**src/rtl/alu_result_stage_if.sv**
```systemverilog
// ---------------------------------------------------------------------------
// alu_result_stage_if
// Bundles the operand/result bus and both valid/ready handshakes of the
// ALU result stage.
//   a, b                 operands that fed basic_alu
//   a_plus_b .. a_xor_b  combinational basic_alu results
//   op                   operation select (0 ADD .. 6 PASS_A, 7 reserved)
//   in_valid / in_ready  upstream handshake
//   out_valid/out_ready  downstream handshake
//   result, carry, zero, neg, err   head entry of the output buffer
//   op_count             accepted operations, mod 256
// Modports: master = upstream producer + downstream consumer side,
//           slave  = the result stage itself.
// ---------------------------------------------------------------------------
interface alu_result_stage_if #(
   parameter int DATA_WIDTH = 4
);
   logic [DATA_WIDTH-1:0] a;
   logic [DATA_WIDTH-1:0] b;
   logic [DATA_WIDTH-1:0] a_plus_b;
   logic [DATA_WIDTH-1:0] a_minus_b;
   logic [DATA_WIDTH-1:0] not_a;
   logic [DATA_WIDTH-1:0] a_and_b;
   logic [DATA_WIDTH-1:0] a_or_b;
   logic [DATA_WIDTH-1:0] a_xor_b;
   logic [2:0]            op;
   logic                  in_valid;
   logic                  in_ready;
   logic                  out_valid;
   logic                  out_ready;
   logic [DATA_WIDTH-1:0] result;
   logic                  carry;
   logic                  zero;
   logic                  neg;
   logic                  err;
   logic [7:0]            op_count;

   modport master (
      output a, b, a_plus_b, a_minus_b, not_a, a_and_b, a_or_b, a_xor_b,
      output op, in_valid, out_ready,
      input  in_ready, out_valid, result, carry, zero, neg, err, op_count
   );

   modport slave (
      input  a, b, a_plus_b, a_minus_b, not_a, a_and_b, a_or_b, a_xor_b,
      input  op, in_valid, out_ready,
      output in_ready, out_valid, result, carry, zero, neg, err, op_count
   );
endinterface

```
**src/rtl/alu_result_stage.sv**
```systemverilog
// ---------------------------------------------------------------------------
// alu_result_stage
// Registered output stage behind basic_alu. Selects one ALU result by opcode,
// derives carry/borrow, zero, negative and error flags, and buffers the
// selected entry in a 2-deep FIFO with valid/ready handshakes on both sides.
// Ports:
//   clk     rising-edge clock
//   resetn  asynchronous active-low reset (deassertion assumed synchronised
//           to clk by the reset tree)
//   bus     alu_result_stage_if.slave -- operands, ALU results, op select,
//           both handshakes, head-entry outputs and op_count
// ---------------------------------------------------------------------------
module alu_result_stage #(
   parameter int DATA_WIDTH = 4
) (
   input logic               clk,
   input logic               resetn,
   alu_result_stage_if.slave bus
);

   localparam int EntryWidth = DATA_WIDTH + 4;

   typedef enum logic [2:0] {
      OP_ADD    = 3'd0,
      OP_SUB    = 3'd1,
      OP_NOT    = 3'd2,
      OP_AND    = 3'd3,
      OP_OR     = 3'd4,
      OP_XOR    = 3'd5,
      OP_PASS_A = 3'd6,
      OP_RSVD   = 3'd7
   } op_e;

   // Entry layout: {err, neg, zero, carry, result}
   logic [EntryWidth-1:0] mem_q [2];
   logic [EntryWidth-1:0] last_q, last_d;
   logic                  rd_q, rd_d;
   logic                  wr_q, wr_d;
   logic [1:0]            count_q, count_d;
   logic [7:0]            op_count_q, op_count_d;

   logic [DATA_WIDTH:0]   sum_wide;
   logic [DATA_WIDTH-1:0] sel_result;
   logic                  sel_carry;
   logic                  sel_err;
   logic                  sel_zero;
   logic                  sel_neg;
   logic [EntryWidth-1:0] new_entry;
   logic [EntryWidth-1:0] head;
   logic                  push;
   logic                  pop;
   op_e                   op_sel;

   // Carry is taken from a widened add so it never relies on the truncated
   // ALU output.
   assign sum_wide = {1'b0, bus.a} + {1'b0, bus.b};
   assign op_sel   = op_e'(bus.op);

   // Result/flag selection. The reserved op yields a zero result, which
   // naturally gives zero=1 and neg=0.
   always_comb begin
      sel_result = '0;
      sel_carry  = 1'b0;
      sel_err    = 1'b0;
      case (op_sel)
         OP_ADD: begin
            sel_result = bus.a_plus_b;
            sel_carry  = sum_wide[DATA_WIDTH];
         end
         OP_SUB: begin
            sel_result = bus.a_minus_b;
            sel_carry  = (bus.a < bus.b);
         end
         OP_NOT:    sel_result = bus.not_a;
         OP_AND:    sel_result = bus.a_and_b;
         OP_OR:     sel_result = bus.a_or_b;
         OP_XOR:    sel_result = bus.a_xor_b;
         OP_PASS_A: sel_result = bus.a;
         OP_RSVD:   sel_err    = 1'b1;
         default:   sel_err    = 1'b1;
      endcase
   end

   assign sel_zero  = (sel_result == '0);
   assign sel_neg   = sel_result[DATA_WIDTH-1];
   assign new_entry = {sel_err, sel_neg, sel_zero, sel_carry, sel_result};

   // in_ready depends only on registered occupancy, so a full buffer refuses
   // a push even when it is popped in the same cycle.
   assign bus.in_ready  = (count_q != 2'd2);
   assign bus.out_valid = (count_q != 2'd0);
   assign push          = bus.in_valid && bus.in_ready;
   assign pop           = bus.out_valid && bus.out_ready;

   // When empty, the outputs keep showing the most recently popped entry.
   assign head         = bus.out_valid ? mem_q[rd_q] : last_q;
   assign bus.result   = head[DATA_WIDTH-1:0];
   assign bus.carry    = head[DATA_WIDTH];
   assign bus.zero     = head[DATA_WIDTH+1];
   assign bus.neg      = head[DATA_WIDTH+2];
   assign bus.err      = head[DATA_WIDTH+3];
   assign bus.op_count = op_count_q;

   // Next-state for pointers, occupancy, hold register and op counter.
   // One-bit pointers wrap 1->0 by themselves.
   always_comb begin
      rd_d       = rd_q;
      wr_d       = wr_q;
      count_d    = count_q;
      last_d     = last_q;
      op_count_d = op_count_q;
      if (push) begin
         wr_d       = ~wr_q;
         op_count_d = op_count_q + 8'd1;
      end
      if (pop) begin
         rd_d   = ~rd_q;
         last_d = mem_q[rd_q];
      end
      case ({push, pop})
         2'b10:   count_d = count_q + 2'd1;
         2'b01:   count_d = count_q - 2'd1;
         default: count_d = count_q;
      endcase
   end

   // State registers; entry storage is written at the tail on each push.
   always_ff @(posedge clk or negedge resetn) begin
      if (!resetn) begin
         mem_q[0]   <= '0;
         mem_q[1]   <= '0;
         last_q     <= '0;
         rd_q       <= 1'b0;
         wr_q       <= 1'b0;
         count_q    <= 2'd0;
         op_count_q <= 8'd0;
      end else begin
         if (push) begin
            mem_q[wr_q] <= new_entry;
         end
         last_q     <= last_d;
         rd_q       <= rd_d;
         wr_q       <= wr_d;
         count_q    <= count_d;
         op_count_q <= op_count_d;
      end
   end

endmodule

```
**src/flat_wrapper.sv**
```systemverilog
// flat-port wrapper written by rule: the top's interface ports become plain ports
module alu_result_stage_flat 
#(
   parameter int DATA_WIDTH = 4
)
  (clk, resetn, bus_a, bus_b, bus_a_plus_b, bus_a_minus_b, bus_not_a, bus_a_and_b, bus_a_or_b, bus_a_xor_b, bus_op, bus_in_valid, bus_out_ready, bus_in_ready, bus_out_valid, bus_result, bus_carry, bus_zero, bus_neg, bus_err, bus_op_count);
  alu_result_stage_if #(.DATA_WIDTH(DATA_WIDTH)) bus_i ();
  input logic clk;
  input logic resetn;
  input wire logic [$bits(bus_i.a)-1:0] bus_a;
  input wire logic [$bits(bus_i.b)-1:0] bus_b;
  input wire logic [$bits(bus_i.a_plus_b)-1:0] bus_a_plus_b;
  input wire logic [$bits(bus_i.a_minus_b)-1:0] bus_a_minus_b;
  input wire logic [$bits(bus_i.not_a)-1:0] bus_not_a;
  input wire logic [$bits(bus_i.a_and_b)-1:0] bus_a_and_b;
  input wire logic [$bits(bus_i.a_or_b)-1:0] bus_a_or_b;
  input wire logic [$bits(bus_i.a_xor_b)-1:0] bus_a_xor_b;
  input wire logic [$bits(bus_i.op)-1:0] bus_op;
  input wire logic [$bits(bus_i.in_valid)-1:0] bus_in_valid;
  input wire logic [$bits(bus_i.out_ready)-1:0] bus_out_ready;
  output wire logic [$bits(bus_i.in_ready)-1:0] bus_in_ready;
  output wire logic [$bits(bus_i.out_valid)-1:0] bus_out_valid;
  output wire logic [$bits(bus_i.result)-1:0] bus_result;
  output wire logic [$bits(bus_i.carry)-1:0] bus_carry;
  output wire logic [$bits(bus_i.zero)-1:0] bus_zero;
  output wire logic [$bits(bus_i.neg)-1:0] bus_neg;
  output wire logic [$bits(bus_i.err)-1:0] bus_err;
  output wire logic [$bits(bus_i.op_count)-1:0] bus_op_count;
  assign bus_i.a = bus_a;
  assign bus_i.b = bus_b;
  assign bus_i.a_plus_b = bus_a_plus_b;
  assign bus_i.a_minus_b = bus_a_minus_b;
  assign bus_i.not_a = bus_not_a;
  assign bus_i.a_and_b = bus_a_and_b;
  assign bus_i.a_or_b = bus_a_or_b;
  assign bus_i.a_xor_b = bus_a_xor_b;
  assign bus_i.op = bus_op;
  assign bus_i.in_valid = bus_in_valid;
  assign bus_i.out_ready = bus_out_ready;
  assign bus_in_ready = bus_i.in_ready;
  assign bus_out_valid = bus_i.out_valid;
  assign bus_result = bus_i.result;
  assign bus_carry = bus_i.carry;
  assign bus_zero = bus_i.zero;
  assign bus_neg = bus_i.neg;
  assign bus_err = bus_i.err;
  assign bus_op_count = bus_i.op_count;
  alu_result_stage #(.DATA_WIDTH(DATA_WIDTH)) u_core (.clk(clk), .resetn(resetn), .bus(bus_i));
endmodule
```
**config.mk**
```make
export PLATFORM = ihp-sg13g2
export DESIGN_NAME = alu_result_stage_flat
export DESIGN_NICKNAME = d
export VERILOG_FILES = /design/src/rtl/alu_result_stage_if.sv /design/src/rtl/alu_result_stage.sv /design/src/flat_wrapper.sv
export SDC_FILE = /design/constraint.sdc
export NUM_CORES = 1
export LEC_CHECK = 0
export BUFFER_PORTS_ARGS = -buffer_cell sg13g2_buf_2
export CAP_MARGIN = 0
export CORE_MARGIN = 20
export CORE_UTILIZATION = 53
export CTS_CLUSTER_SIZE = 7
export DETAILED_ROUTE_END_ITERATION = 16
export HOLD_SLACK_MARGIN = 0.06
export PLACE_DENSITY_LB_ADDON = 0.12
export SETUP_SLACK_MARGIN = 0.02
export SLEW_MARGIN = 20
export SYNTH_ARGS = -nofsm -noshare
export SYNTH_HDL_FRONTEND = slang
export SYNTH_SLANG_ARGS = --single-unit
export TNS_END_PERCENT = 20
```
**constraint.sdc**
```tcl
create_clock -name clk -period 1.24 [get_ports clk]
set_input_delay 0.124 -clock clk [delete_from_list [all_inputs] [get_ports clk]]
set_output_delay 0.124 -clock clk [all_outputs]
set_load 0.005 [all_outputs]
```
# Word-level counts from Yosys, hierarchy flattened
# Cells that the tools add are included.
[totals]
output_inout_bits = 18
regBits = 36
word_cells = 47
[classes]
n_mux = 11
n_eq_ne = 10
bitwise_logic = 4
n_lt_le_gt_ge = 4
add_sub_neg = 4
n_reduce_logical = 7
[ops]
columns = ["op", "count"]
rows = [
  ["8-bit 2-to-1 mux", 5],
  ["4-bit one-hot mux with 7 select lines", 1],
  ["16-bit bitwise mux", 1],
  ["3-bit equality test, second input constant", 4],
  ["8-bit by 1-bit adder with 8-bit output, second input constant", 1],
  ["8-bit demux with 1-bit select", 1],
  ["3-bit by 2-bit equality test with 1-bit output, second input constant", 2],
  ["4-bit by 4-bit adder with 5-bit output", 1],
  ["2-bit greater-or-equal comparator, second input constant", 2],
  ["4-bit logical NOT", 1],
  ["4-bit < comparator", 1],
  ["1-bit NOT with 2-bit output", 2],
  ["2-bit one-hot mux with 2 select lines", 1],
  ["2-bit nonzero test", 2],
  ["3-bit by 1-bit equality test with 1-bit output, second input constant", 1],
  ["1-bit logical AND", 3],
  ["3-bit logical NOT", 1],
  ["2-bit by 1-bit adder with 2-bit output, second input constant", 1],
  ["2-bit by 1-bit equality test with 1-bit output, second input constant", 1],
  ["2-bit equality test, second input constant", 1],
  ["2-bit by 1-bit < comparator with 1-bit output, second input constant", 1],
  ["2-bit inequality test, second input constant", 1],
  ["1-bit NOT", 2],
  ["1-bit one-hot mux with 2 select lines", 1],
  ["2 further kinds", 2],
]

# Longest topological paths before layout
# Gate-level depths: netlist (run 1).
[depth]
ltp_word = 6
mapped_depth = 7
ltp_nobuf = 5

# Worst setup path after synthesis (run 1)
# OpenSTA, ideal clock, no wires.
[synth_timing]
path_type = "register to register"
from = "register u_core.count_q[1]"
to = "register u_core.mem_q[5] in the netlist's numbering"
t_required_ns = 1.118
setup_slack_ns = 0.309
path_buffers = 0
stages_incl_launch_ff = 6
arrival_ns = 0.809
synth_period_minus_slack_ns = 0.931
cell_sequence = "dfrbpq_1 nor2b_2 nor2_2 nand2_2 inv_1 mux2_1"
[synth_between]
elab_chain_len = 2
[synth_lines]
columns = ["item", "line_no", "rtl"]
rows = [
  ["start, declared", "alu_result_stage.sv:39", "logic [1:0] count_q, count_d;"],
  ["start signal, assigned", "alu_result_stage.sv:144", "count_q <= count_d;"],
  ["2-bit inequality test", "alu_result_stage.sv:90", "assign bus.in_ready = (count_q != 2'd2);"],
  ["1-bit logical AND", "alu_result_stage.sv:92", "assign push = bus.in_valid && bus.in_ready;"],
  ["end signal, assigned by index", "alu_result_stage.sv:139", "mem_q[wr_q] <= new_entry;"],
  ["end, declared", "alu_result_stage.sv:35", "logic [EntryWidth-1:0] mem_q [2];"],
]
# Every way passes these cells.
# A chain may end at the register's enable or synchronous reset.

# Final worst setup path (run 1)
[layout_timing]
from = "register u_core.rd_q"
to = "output port bus_neg"
[layout_between]
elab_chain_len = 5
[layout_lines]
columns = ["item", "line_no", "rtl"]
rows = [
  ["start, declared", "alu_result_stage.sv:37", "logic rd_q, rd_d;"],
  ["start signal, assigned", "alu_result_stage.sv:142", "rd_q <= rd_d;"],
  ["1-bit NOT with 2-bit output (not written as such)", "alu_result_stage.sv:96", "assign head = bus.out_valid ? mem_q[rd_q] : last_q;"],
  ["8-bit 2-to-1 mux (not written as such) (3 in a row)", "alu_result_stage.sv:96", ""],
  ["8-bit 2-to-1 mux", "alu_result_stage.sv:96", ""],
  ["end, declared", "flat_wrapper.sv:26", "output wire logic [$bits(bus_i.neg)-1:0] bus_neg;"],
]
# Every way passes these cells. The select of a mux whose other input is x is not followed.

==> results of run 1 <==
cell type report:
type / count / area share
Multi-Input combinational cell: 120 / 0.401
Sequential cell: 33 / 0.399
Timing Repair Buffer: 66 / 0.146
Clock buffer: 9 / 0.0323
Inverter: 9 / 0.0125
Clock inverter: 7 / 0.00941
registers in the layout, indices dropped and copies added, names as in the netlist:
register             cells
u_core.rd_q              1
u_core.wr_q              1
u_core.count_q           2
u_core.bus.op_count      8
u_core.last_q            7
u_core.mem_q            14
routing by layer:
layer / vias to the layer above / GRT usage / routed length (um) / share of wire
Metal4: 0 / 0 / 235 / 0.037
Metal3: 44 / 0.109 / 3100 / 0.49
Metal2: 661 / 0.156 / 3040 / 0.48
Metal5: - / 0 / 0 / 0
Metal1: 769 / - / - / -
repair_timing:
action | 4_1_cts | 5_1_grt
endpoints found under the hold margin | 0 | 1
hold buffers | 0 | 1
endpoints found under the setup margin | 0 | 6
cells by family after synthesis:
family / share of synthesized area
compound gates: 0.0813
mux: 0.215
xor+xnor: 0.0542
flops: 0.465
buf+inv: 0.0688
simple gates: 0.116
per-stage QoR:
| stage | std cells | hold WS, ns |
|---|---|---|
| floorplan | 169 | 0.205 |
| CTS | 244 | 0.0625 |
| finish | 244 | 0.136 |
| global placement | 228 | 0.271 |
| detailed placement | 228 | 0.274 |
| global route | 244 | 0.128 |
worst paths after layout:
path	from	cells past startpoint	slack, ns	endpoint
hold / removal	bus_in_valid	3	0.14	u_core.count_q[1]
min in group asynchronous	resetn	1	0.15	u_core.count_q[1]
max in group asynchronous	resetn	2	0.79	u_core.bus.op_count[1]
setup / recovery	u_core.rd_q	3	0.12	bus_neg
hold reg to reg	u_core.bus.op_count[7]	1	0.29	u_core.bus.op_count[7]
setup reg to reg	u_core.count_q[0]	5	0.13	u_core.mem_q[5]
report_power, final:
group          switching [W]  total [W]  internal, W
combinational       0.000482    0.00129     0.000813
clock               0.000255   0.000538     0.000282
sequential          0.000247    0.00236      0.00211
cells in the final DEF (no fill, tap or decap), types with 6 or more instances in the layout:
master,instances
buf_2,56
mux2_1,37
dfrbpq_1,33
inv_1,15
o21ai_1,11
buf_4,9
buf_1,9
xnor2_1,8
nand2_1,7
a21oi_1,6
worst max-delay path, stage by stage (launching register included):
cell	delay [ns]
dfrbpq_1	0.33
mux2_1	0.23
mux2_1	0.13
buf_2	0.09
==> results.sh, run 1 <==
export IMPL_fin_crit_sh=0.900
export IMPL_max_cap_viol_count=0
export IMPL_irDropWorstVdd_v=0.00381
export IMPL_final_area_um2=4050
export IMPL_synthFlopType="dfrbpq_1"
export IMPL_relSlewSlack=0.877
export IMPL_synth_ff_latch_count=33
export IMPL_synth_top_area_frac=0.465
export IMPL_crit_fanout=8
export IMPL_cts_htree_levels=3
export IMPL_clock_latency_ns=0.22
export IMPL_hold_path_class="in -> reg"
export IMPL_ys_top_cells_by_area="dfrbpq_1, mux2_1, buf_16"
export IMPL_drv_slew=0
export IMPL_tapcell_inserted=0
export IMPL_synth_area_um2=3480
export IMPL_cts_buffer_depth=2
export IMPL_cts_post_setup_buffers_inserted=0
export IMPL_min_period_ns=1.12
export IMPL_cts_sinks=33
export IMPL_grt_max_degree=9
export IMPL_port_buffers=56
export IMPL_synth_most_common_cell="mux2_1"
export IMPL_worstSetupStartpointType="register"
export IMPL_power_w=0.00419
export IMPL_cts_root_buf="buf_4"
export IMPL_vias_per_cell=6.04
export IMPL_status="finished, final reports clean"
export IMPL_multi_input_area_um2=1620
export IMPL_clock_skew_ns=0.00416
export IMPL_tritoncts="built"
export IMPL_syn_inst=169
export IMPL_diodes=0
export IMPL_avgRoutedWirePerCell_um=26.1
export IMPL_rsz0062_at_grt="true"
export IMPL_synth_area_leader_cell="dfrbpq_1"
export IMPL_dr_pass1_iters=4
export IMPL_crit_path_end_kind="output port"
export IMPL_ys_seq_area_frac=0.465
export IMPL_grt_overflow=0
export IMPL_path_class="reg -> out"
export IMPL_drtIter0Drc=77
export IMPL_antenna_found_initial=0
export IMPL_grt_pass1_wl_um=10200
export IMPL_post_cts_resized=0
export IMPL_post_route_drc_count=0
export IMPL_wl_um=6380
export IMPL_cts_buffers=9
export IMPL_syn_nets=208
export IMPL_final_core_util=0.664
export IMPL_core_um2=6100
export IMPL_seq_area_um2=1620
export IMPL_die_w_um=121
export IMPL_avgSynthCellArea_um2=20.6
export IMPL_ant_nets=0
export IMPL_fillers=300
export IMPL_fp_dieH_um=121
export IMPL_final_nets=278
export IMPL_finalHoldViolCount=0
export IMPL_synth_common_cells="mux2_1, dfrbpq_1, o21ai_1, inv_1, xnor2_1"
export IMPL_start_util=0.571
export IMPL_synthDistinctLibCells=31
export IMPL_grt_use_total=0.0648
export IMPL_placed_area_um2=3870
export IMPL_yosysWarningCount=1
export IMPL_grt_pass1_vias=1618
export IMPL_layout_setup_ws_ns=0.124
export IMPL_ios=57
export IMPL_hpwlAfterDp_um=5220
export IMPL_tightestPinTransition_ns=0.309
export IMPL_dieArea_um2=14600
export IMPL_drv_fanout=0
export IMPL_required_ns=1.12
export IMPL_drive_above_1_share=0.320
export IMPL_p_per_area_nw_per_um2=1040
export IMPL_dp_slack_ns=0.102
export IMPL_fin_tns_setup_ns=0
export IMPL_via_count=1474
export IMPL_finalSetupViolCount=0
export IMPL_path_clk_slew_ns=0.04
export IMPL_p_leak_nw=153
export IMPL_critPathArrivalTime_ns=0.99
export IMPL_fmax_mhz=896
export IMPL_syn_to_final_growth_pct=16.4
export IMPL_num_rows=20
export IMPL_place_congestion=0.581
No activity file was read; power rests on OpenSTA's default activity.
==> inputs of run 2 (changes only) <==
- CORE_MARGIN: 20 -> 35
==> run 2 against run 1 <==
- final area rose by 0.18%
- highest routed layer unchanged
- wire length rose by 13%
- critical path type unchanged
- register-to-register slack improved by 0.02 ns
- sequential cell count did not move
- global-route usage fell by 2.3 points
- core utilization rose by 0.12 points
- hold slack got worse by 0.067 ns
- clock skew fell by 0.00079 ns
- via count did not move
- total power rose by 0.55%
- worst setup slack got worse by 0.036 ns
==> results.sh, run 2 (synthesis results as in run 1) <==
export IMPL_finalSetupViolCount=0
export IMPL_antenna_found_initial=0
export IMPL_fp_dieH_um=151
export IMPL_place_congestion=0.580
export IMPL_finalHoldViolCount=0
export IMPL_start_util=0.571
export IMPL_clock_skew_ns=0.00336
export IMPL_holdBufCountCts=0
export IMPL_hpwlAfterDp_um=6120
export IMPL_ios=57
export IMPL_dieArea_um2=22800
export IMPL_grt_overflow=0
export IMPL_wl_metal4_um=92
export IMPL_fin_cells=246
export IMPL_crit_fanout=7
export IMPL_wl_metal3_um=3670
export IMPL_rsz0062_at_grt="false"
export IMPL_placed_area_um2=3890
export IMPL_vias_per_cell=5.99
export IMPL_internal_power_w=0.00321
export IMPL_final_area_um2=4060
export IMPL_dp_slack_ns=0.112
export IMPL_via_count=1474
export IMPL_cts_root_buf="buf_4"
export IMPL_mostFrequentLayoutCells="buf_2, mux2_1, dfrbpq_1"
export IMPL_min_period_ns=1.15
export IMPL_tightestPinTransition_ns=0.315
export IMPL_cp_slowest_cell="dfrbpq_1"
export IMPL_num_rows=20
export IMPL_grt_max_degree=9
export IMPL_path_class="reg -> out"
export IMPL_layout_commonest_cell="buf_2"
export IMPL_worstSetupStartpointType="register"
export IMPL_drtIter0Drc=79
export IMPL_p_comb_frac=0.312
export IMPL_grt_use_total=0.0421
export IMPL_cts_sinks=33
export IMPL_status="finished, final reports clean"
export IMPL_dr_pass1_iters=4
export IMPL_worstPathCellList="nor2_2, buf_1, mux2_1, buf_2"
export IMPL_fin_crit_sh=0.929
export IMPL_r2r_setup_slack_ns=0.15
export IMPL_p_per_area_nw_per_um2=1040
export IMPL_power_switching_share=0.238
export IMPL_diodes=0
export IMPL_pwr_share_clk=0.127
export IMPL_core_um2=6100
export IMPL_max_cap_viol_count=0
export IMPL_final_nets=280
export IMPL_cts_buffers=9
export IMPL_layout_setup_ws_ns=0.0879
export IMPL_hold_path_class="in -> reg"
export IMPL_port_buffers=56
export IMPL_grt_pass1_wl_um=10600
export IMPL_ant_nets=0
export IMPL_cts_htree_levels=3
export IMPL_dp_cells=230
export IMPL_relSlewSlack=0.875
export IMPL_crit_path_max_incr_delay_ns=0.23
export IMPL_fillers=302
export IMPL_cts_buffer_depth=2
export IMPL_drive_above_1_share=0.321
export IMPL_tapcell_inserted=0
export IMPL_die_w_um=151
export IMPL_fmax_mhz=868
export IMPL_fin_tns_setup_ns=0
export IMPL_wl_metal2_um=3440
export IMPL_clock_latency_ns=0.21
export IMPL_largest_reg_flops=14
export IMPL_syn_to_final_growth_pct=16.6
export IMPL_grt_pass1_vias=1586
export IMPL_cts_post_setup_buffers_inserted=0
export IMPL_wl_um=7200
export IMPL_post_route_drc_count=0
export IMPL_power_net_switching_w=0.00100
export IMPL_required_ns=1.12
export IMPL_critPathArrivalTime_ns=1.03
export IMPL_crit_path_end_kind="output port"
export IMPL_seqPwrFrac=0.561
export IMPL_drv_slew=0
export IMPL_post_cts_resized=0
export IMPL_drv_fanout=0
export IMPL_irDropWorstVdd_v=0.00426
export IMPL_path_clk_slew_ns=0.04
export IMPL_largest_register="u_core.mem_q"
export IMPL_p_leak_nw=152
export IMPL_tritoncts="built"
export IMPL_avgRoutedWirePerCell_um=29.3
export IMPL_final_core_util=0.665
[run 2: final cells by class]
| type | count | area, um^2 | share of cell area |
|---|---|---|---|
| clock buffer | 9 | 131 | 0.0322 |
| sequential | 33 | 1620 | 0.398 |
| clock inverter | 7 | 38.1 | 0.00939 |
| timing repair buffer | 68 | 597 | 0.147 |
| inverter | 9 | 50.8 | 0.0125 |
| multi-input combinational | 120 | 1620 | 0.400 |
[run 2: per-stage QoR]
step | total power, W | hold WS, ns
CTS | 0.00428 | 0.0676
global route | 0.00445 | 0.0687
finish | 0.00422 | 0.0689
floorplan | 0.00322 | 0.205
detailed placement | 0.00374 | 0.282
global placement | 0.00367 | 0.271
[run 2: layer usage]
layer   global-route usage  share of wire
Metal4                   0          0.013
Metal2              0.0928           0.48
Metal3              0.0771           0.51
Metal5                   0              0
[run 2: worst max-delay path: cells and delay by family, from the launching register on]
family	cells	cell delay, ns
muxes	1	0.21
DFF	1	0.23
buffers and inverters	2	0.29
and+or+nand+nor	1	0.09
[run 2: power groups by stage]
stage          logic, W  clock network [W]  registers, W
2_1_floorplan  0.000933                  0       0.00229
3_3_place_gp    0.00132                  0       0.00235
3_5_place_dp    0.00135                  0       0.00239
4_1_cts         0.00136           0.000547       0.00237
5_1_grt         0.00145           0.000590       0.00241
6_report        0.00132           0.000537       0.00236
[run 2: worst paths after layout]
path / startpoint / end / cells past startpoint
max: u_core.count_q[0] / bus_result[3] / 4
min: bus_out_ready / u_core.count_q[1] / 2
max reg2reg: u_core.count_q[0] / u_core.mem_q[5] / 5
min reg2reg: u_core.bus.op_count[7] / u_core.bus.op_count[7] / 1
max in group asynchronous: resetn / u_core.mem_q[13] / 3
min in group asynchronous: resetn / u_core.count_q[1] / 1
==> inputs of run 3 (changes only) <==
- clock period: 1.24 -> 1.3 ns (I/O delays scaled with it)
==> run 3 against run 2 <==
- highest routed layer unchanged
- cell count unchanged
- worst setup slack better by 0.043 ns
- first-iteration DRC count is 65% higher
- critical endpoint is now bus_neg
- hold slack gained 0.0041 ns
- sequential power fell by 5%
- clock skew is 0.0014 ns lower
==> results.sh, run 3 (synthesis results as in run 1) <==
export IMPL_dieArea_um2=22800
export IMPL_die_w_um=151
export IMPL_mostFrequentLayoutCells="buf_2, mux2_1, dfrbpq_1"
export IMPL_grt_pass1_wl_um=10400
export IMPL_seq_area_um2=1620
export IMPL_drv_fanout=0
export IMPL_post_cts_resized=0
export IMPL_diodes=0
export IMPL_cts_buffers=9
export IMPL_tritoncts="built"
export IMPL_cts_buffer_depth=2
export IMPL_multi_input_area_um2=1620
export IMPL_finalSetupViolCount=0
export IMPL_hold_path_class="in -> reg"
export IMPL_finalHoldViolCount=0
export IMPL_largest_register="u_core.mem_q"
export IMPL_final_core_util=0.665
export IMPL_crit_path_end_kind="output port"
export IMPL_start_util=0.571
export IMPL_layout_commonest_cell="buf_2"
export IMPL_final_nets=280
export IMPL_fillers=294
export IMPL_dr_pass1_iters=4
export IMPL_crit_fanout=7
export IMPL_clock_skew_ns=0.00197
export IMPL_dp_cells=230
export IMPL_required_ns=1.17
export IMPL_largest_reg_flops=14
export IMPL_cts_htree_levels=3
export IMPL_fmax_mhz=855
export IMPL_port_buffers=56
export IMPL_min_period_ns=1.17
export IMPL_ios=57
export IMPL_antenna_found_initial=0
export IMPL_placed_area_um2=3890
export IMPL_drtIter0Drc=130
export IMPL_grt_pass1_vias=1541
export IMPL_grt_max_degree=9
export IMPL_fin_tns_setup_ns=0
export IMPL_p_leak_nw=154
export IMPL_fp_dieH_um=151
export IMPL_place_congestion=0.582
export IMPL_worstSetupStartpointType="register"
export IMPL_drive_above_1_share=0.321
export IMPL_rsz0062_at_grt="false"
export IMPL_hpwlAfterDp_um=6050
export IMPL_drv_slew=0
export IMPL_post_route_drc_count=0
export IMPL_cts_sinks=33
export IMPL_vias_per_cell=5.75
export IMPL_wl_um=7130
export IMPL_ant_nets=0
export IMPL_via_count=1414
export IMPL_clock_latency_ns=0.22
export IMPL_max_cap_viol_count=0
export IMPL_holdBufCountCts=0
export IMPL_path_clk_slew_ns=0.04
export IMPL_tapcell_inserted=0
export IMPL_cts_post_setup_buffers_inserted=0
export IMPL_tightestPinTransition_ns=0.292
export IMPL_critPathArrivalTime_ns=1.04
export IMPL_grt_use_total=0.0428
export IMPL_avgRoutedWirePerCell_um=29.0
export IMPL_num_rows=20
export IMPL_relSlewSlack=0.883
export IMPL_power_w=0.00402
export IMPL_status="finished, final reports clean"
export IMPL_irDropWorstVdd_v=0.00470
export IMPL_p_per_area_nw_per_um2=991
export IMPL_fin_cells=246
export IMPL_cts_root_buf="buf_4"
export IMPL_path_class="reg -> out"
export IMPL_core_um2=6100
export IMPL_fin_crit_sh=0.899
export IMPL_final_area_um2=4060
export IMPL_syn_to_final_growth_pct=16.6
export IMPL_grt_overflow=0
run 3: cell counts in the layout (fill, tap and decap cells not counted):
No cell type changed its count.
run 3: path summary, 6_finish.rpt:
kind | from | endpoint | slack, ns | cells past startpoint
max | u_core.count_q[0] | bus_neg | 0.13 | 4
max reg2reg | u_core.count_q[0] | u_core.bus.op_count[7] | 0.29 | 5
min reg2reg | u_core.bus.op_count[7] | u_core.bus.op_count[7] | 0.29 | 1
max in group asynchronous | resetn | u_core.last_q[6] | 0.85 | 2
min in group asynchronous | resetn | u_core.wr_q | 0.15 | 1
min | bus_out_ready | u_core.count_q[1] | 0.07 | 2
run 3: per-stage QoR:
stage | setup WS (ns) | hold slack [ns]
after floorplan | 0.369 | 0.211
after CTS | 0.109 | 0.0651
after global placement | 0.205 | 0.271
final | 0.131 | 0.0730
after detailed placement | 0.169 | 0.276
after global routing | 0.0386 | 0.0640
run 3: layout make-up:
type	count	area share
clock inverter	7	0.00939
sequential	33	0.398
multi-input combinational	120	0.400
clock buffer	9	0.0322
inverter	9	0.0125
timing repair buffer	68	0.147
run 3: where the power goes:
group	internal (W)	switching (W)
Clock	0.000269	0.000240
Sequential	0.00202	0.000230
Combinational	0.000781	0.000482
run 3: worst max-delay path, cell delays in order, from the launching register on:
cell	delay [ns]
dfrbpq_1	0.23
nor2_2	0.09
buf_1	0.20
mux2_1	0.22
buf_2	0.09
run 3: per-layer routing:
metal   vias to the layer above  wire length, um  GRT usage
Metal5                        -                0          0
Metal4                        0              103          0
Metal3                       19             3580     0.0780
Metal2                      623             3440     0.0946
Metal1                      772                -          -
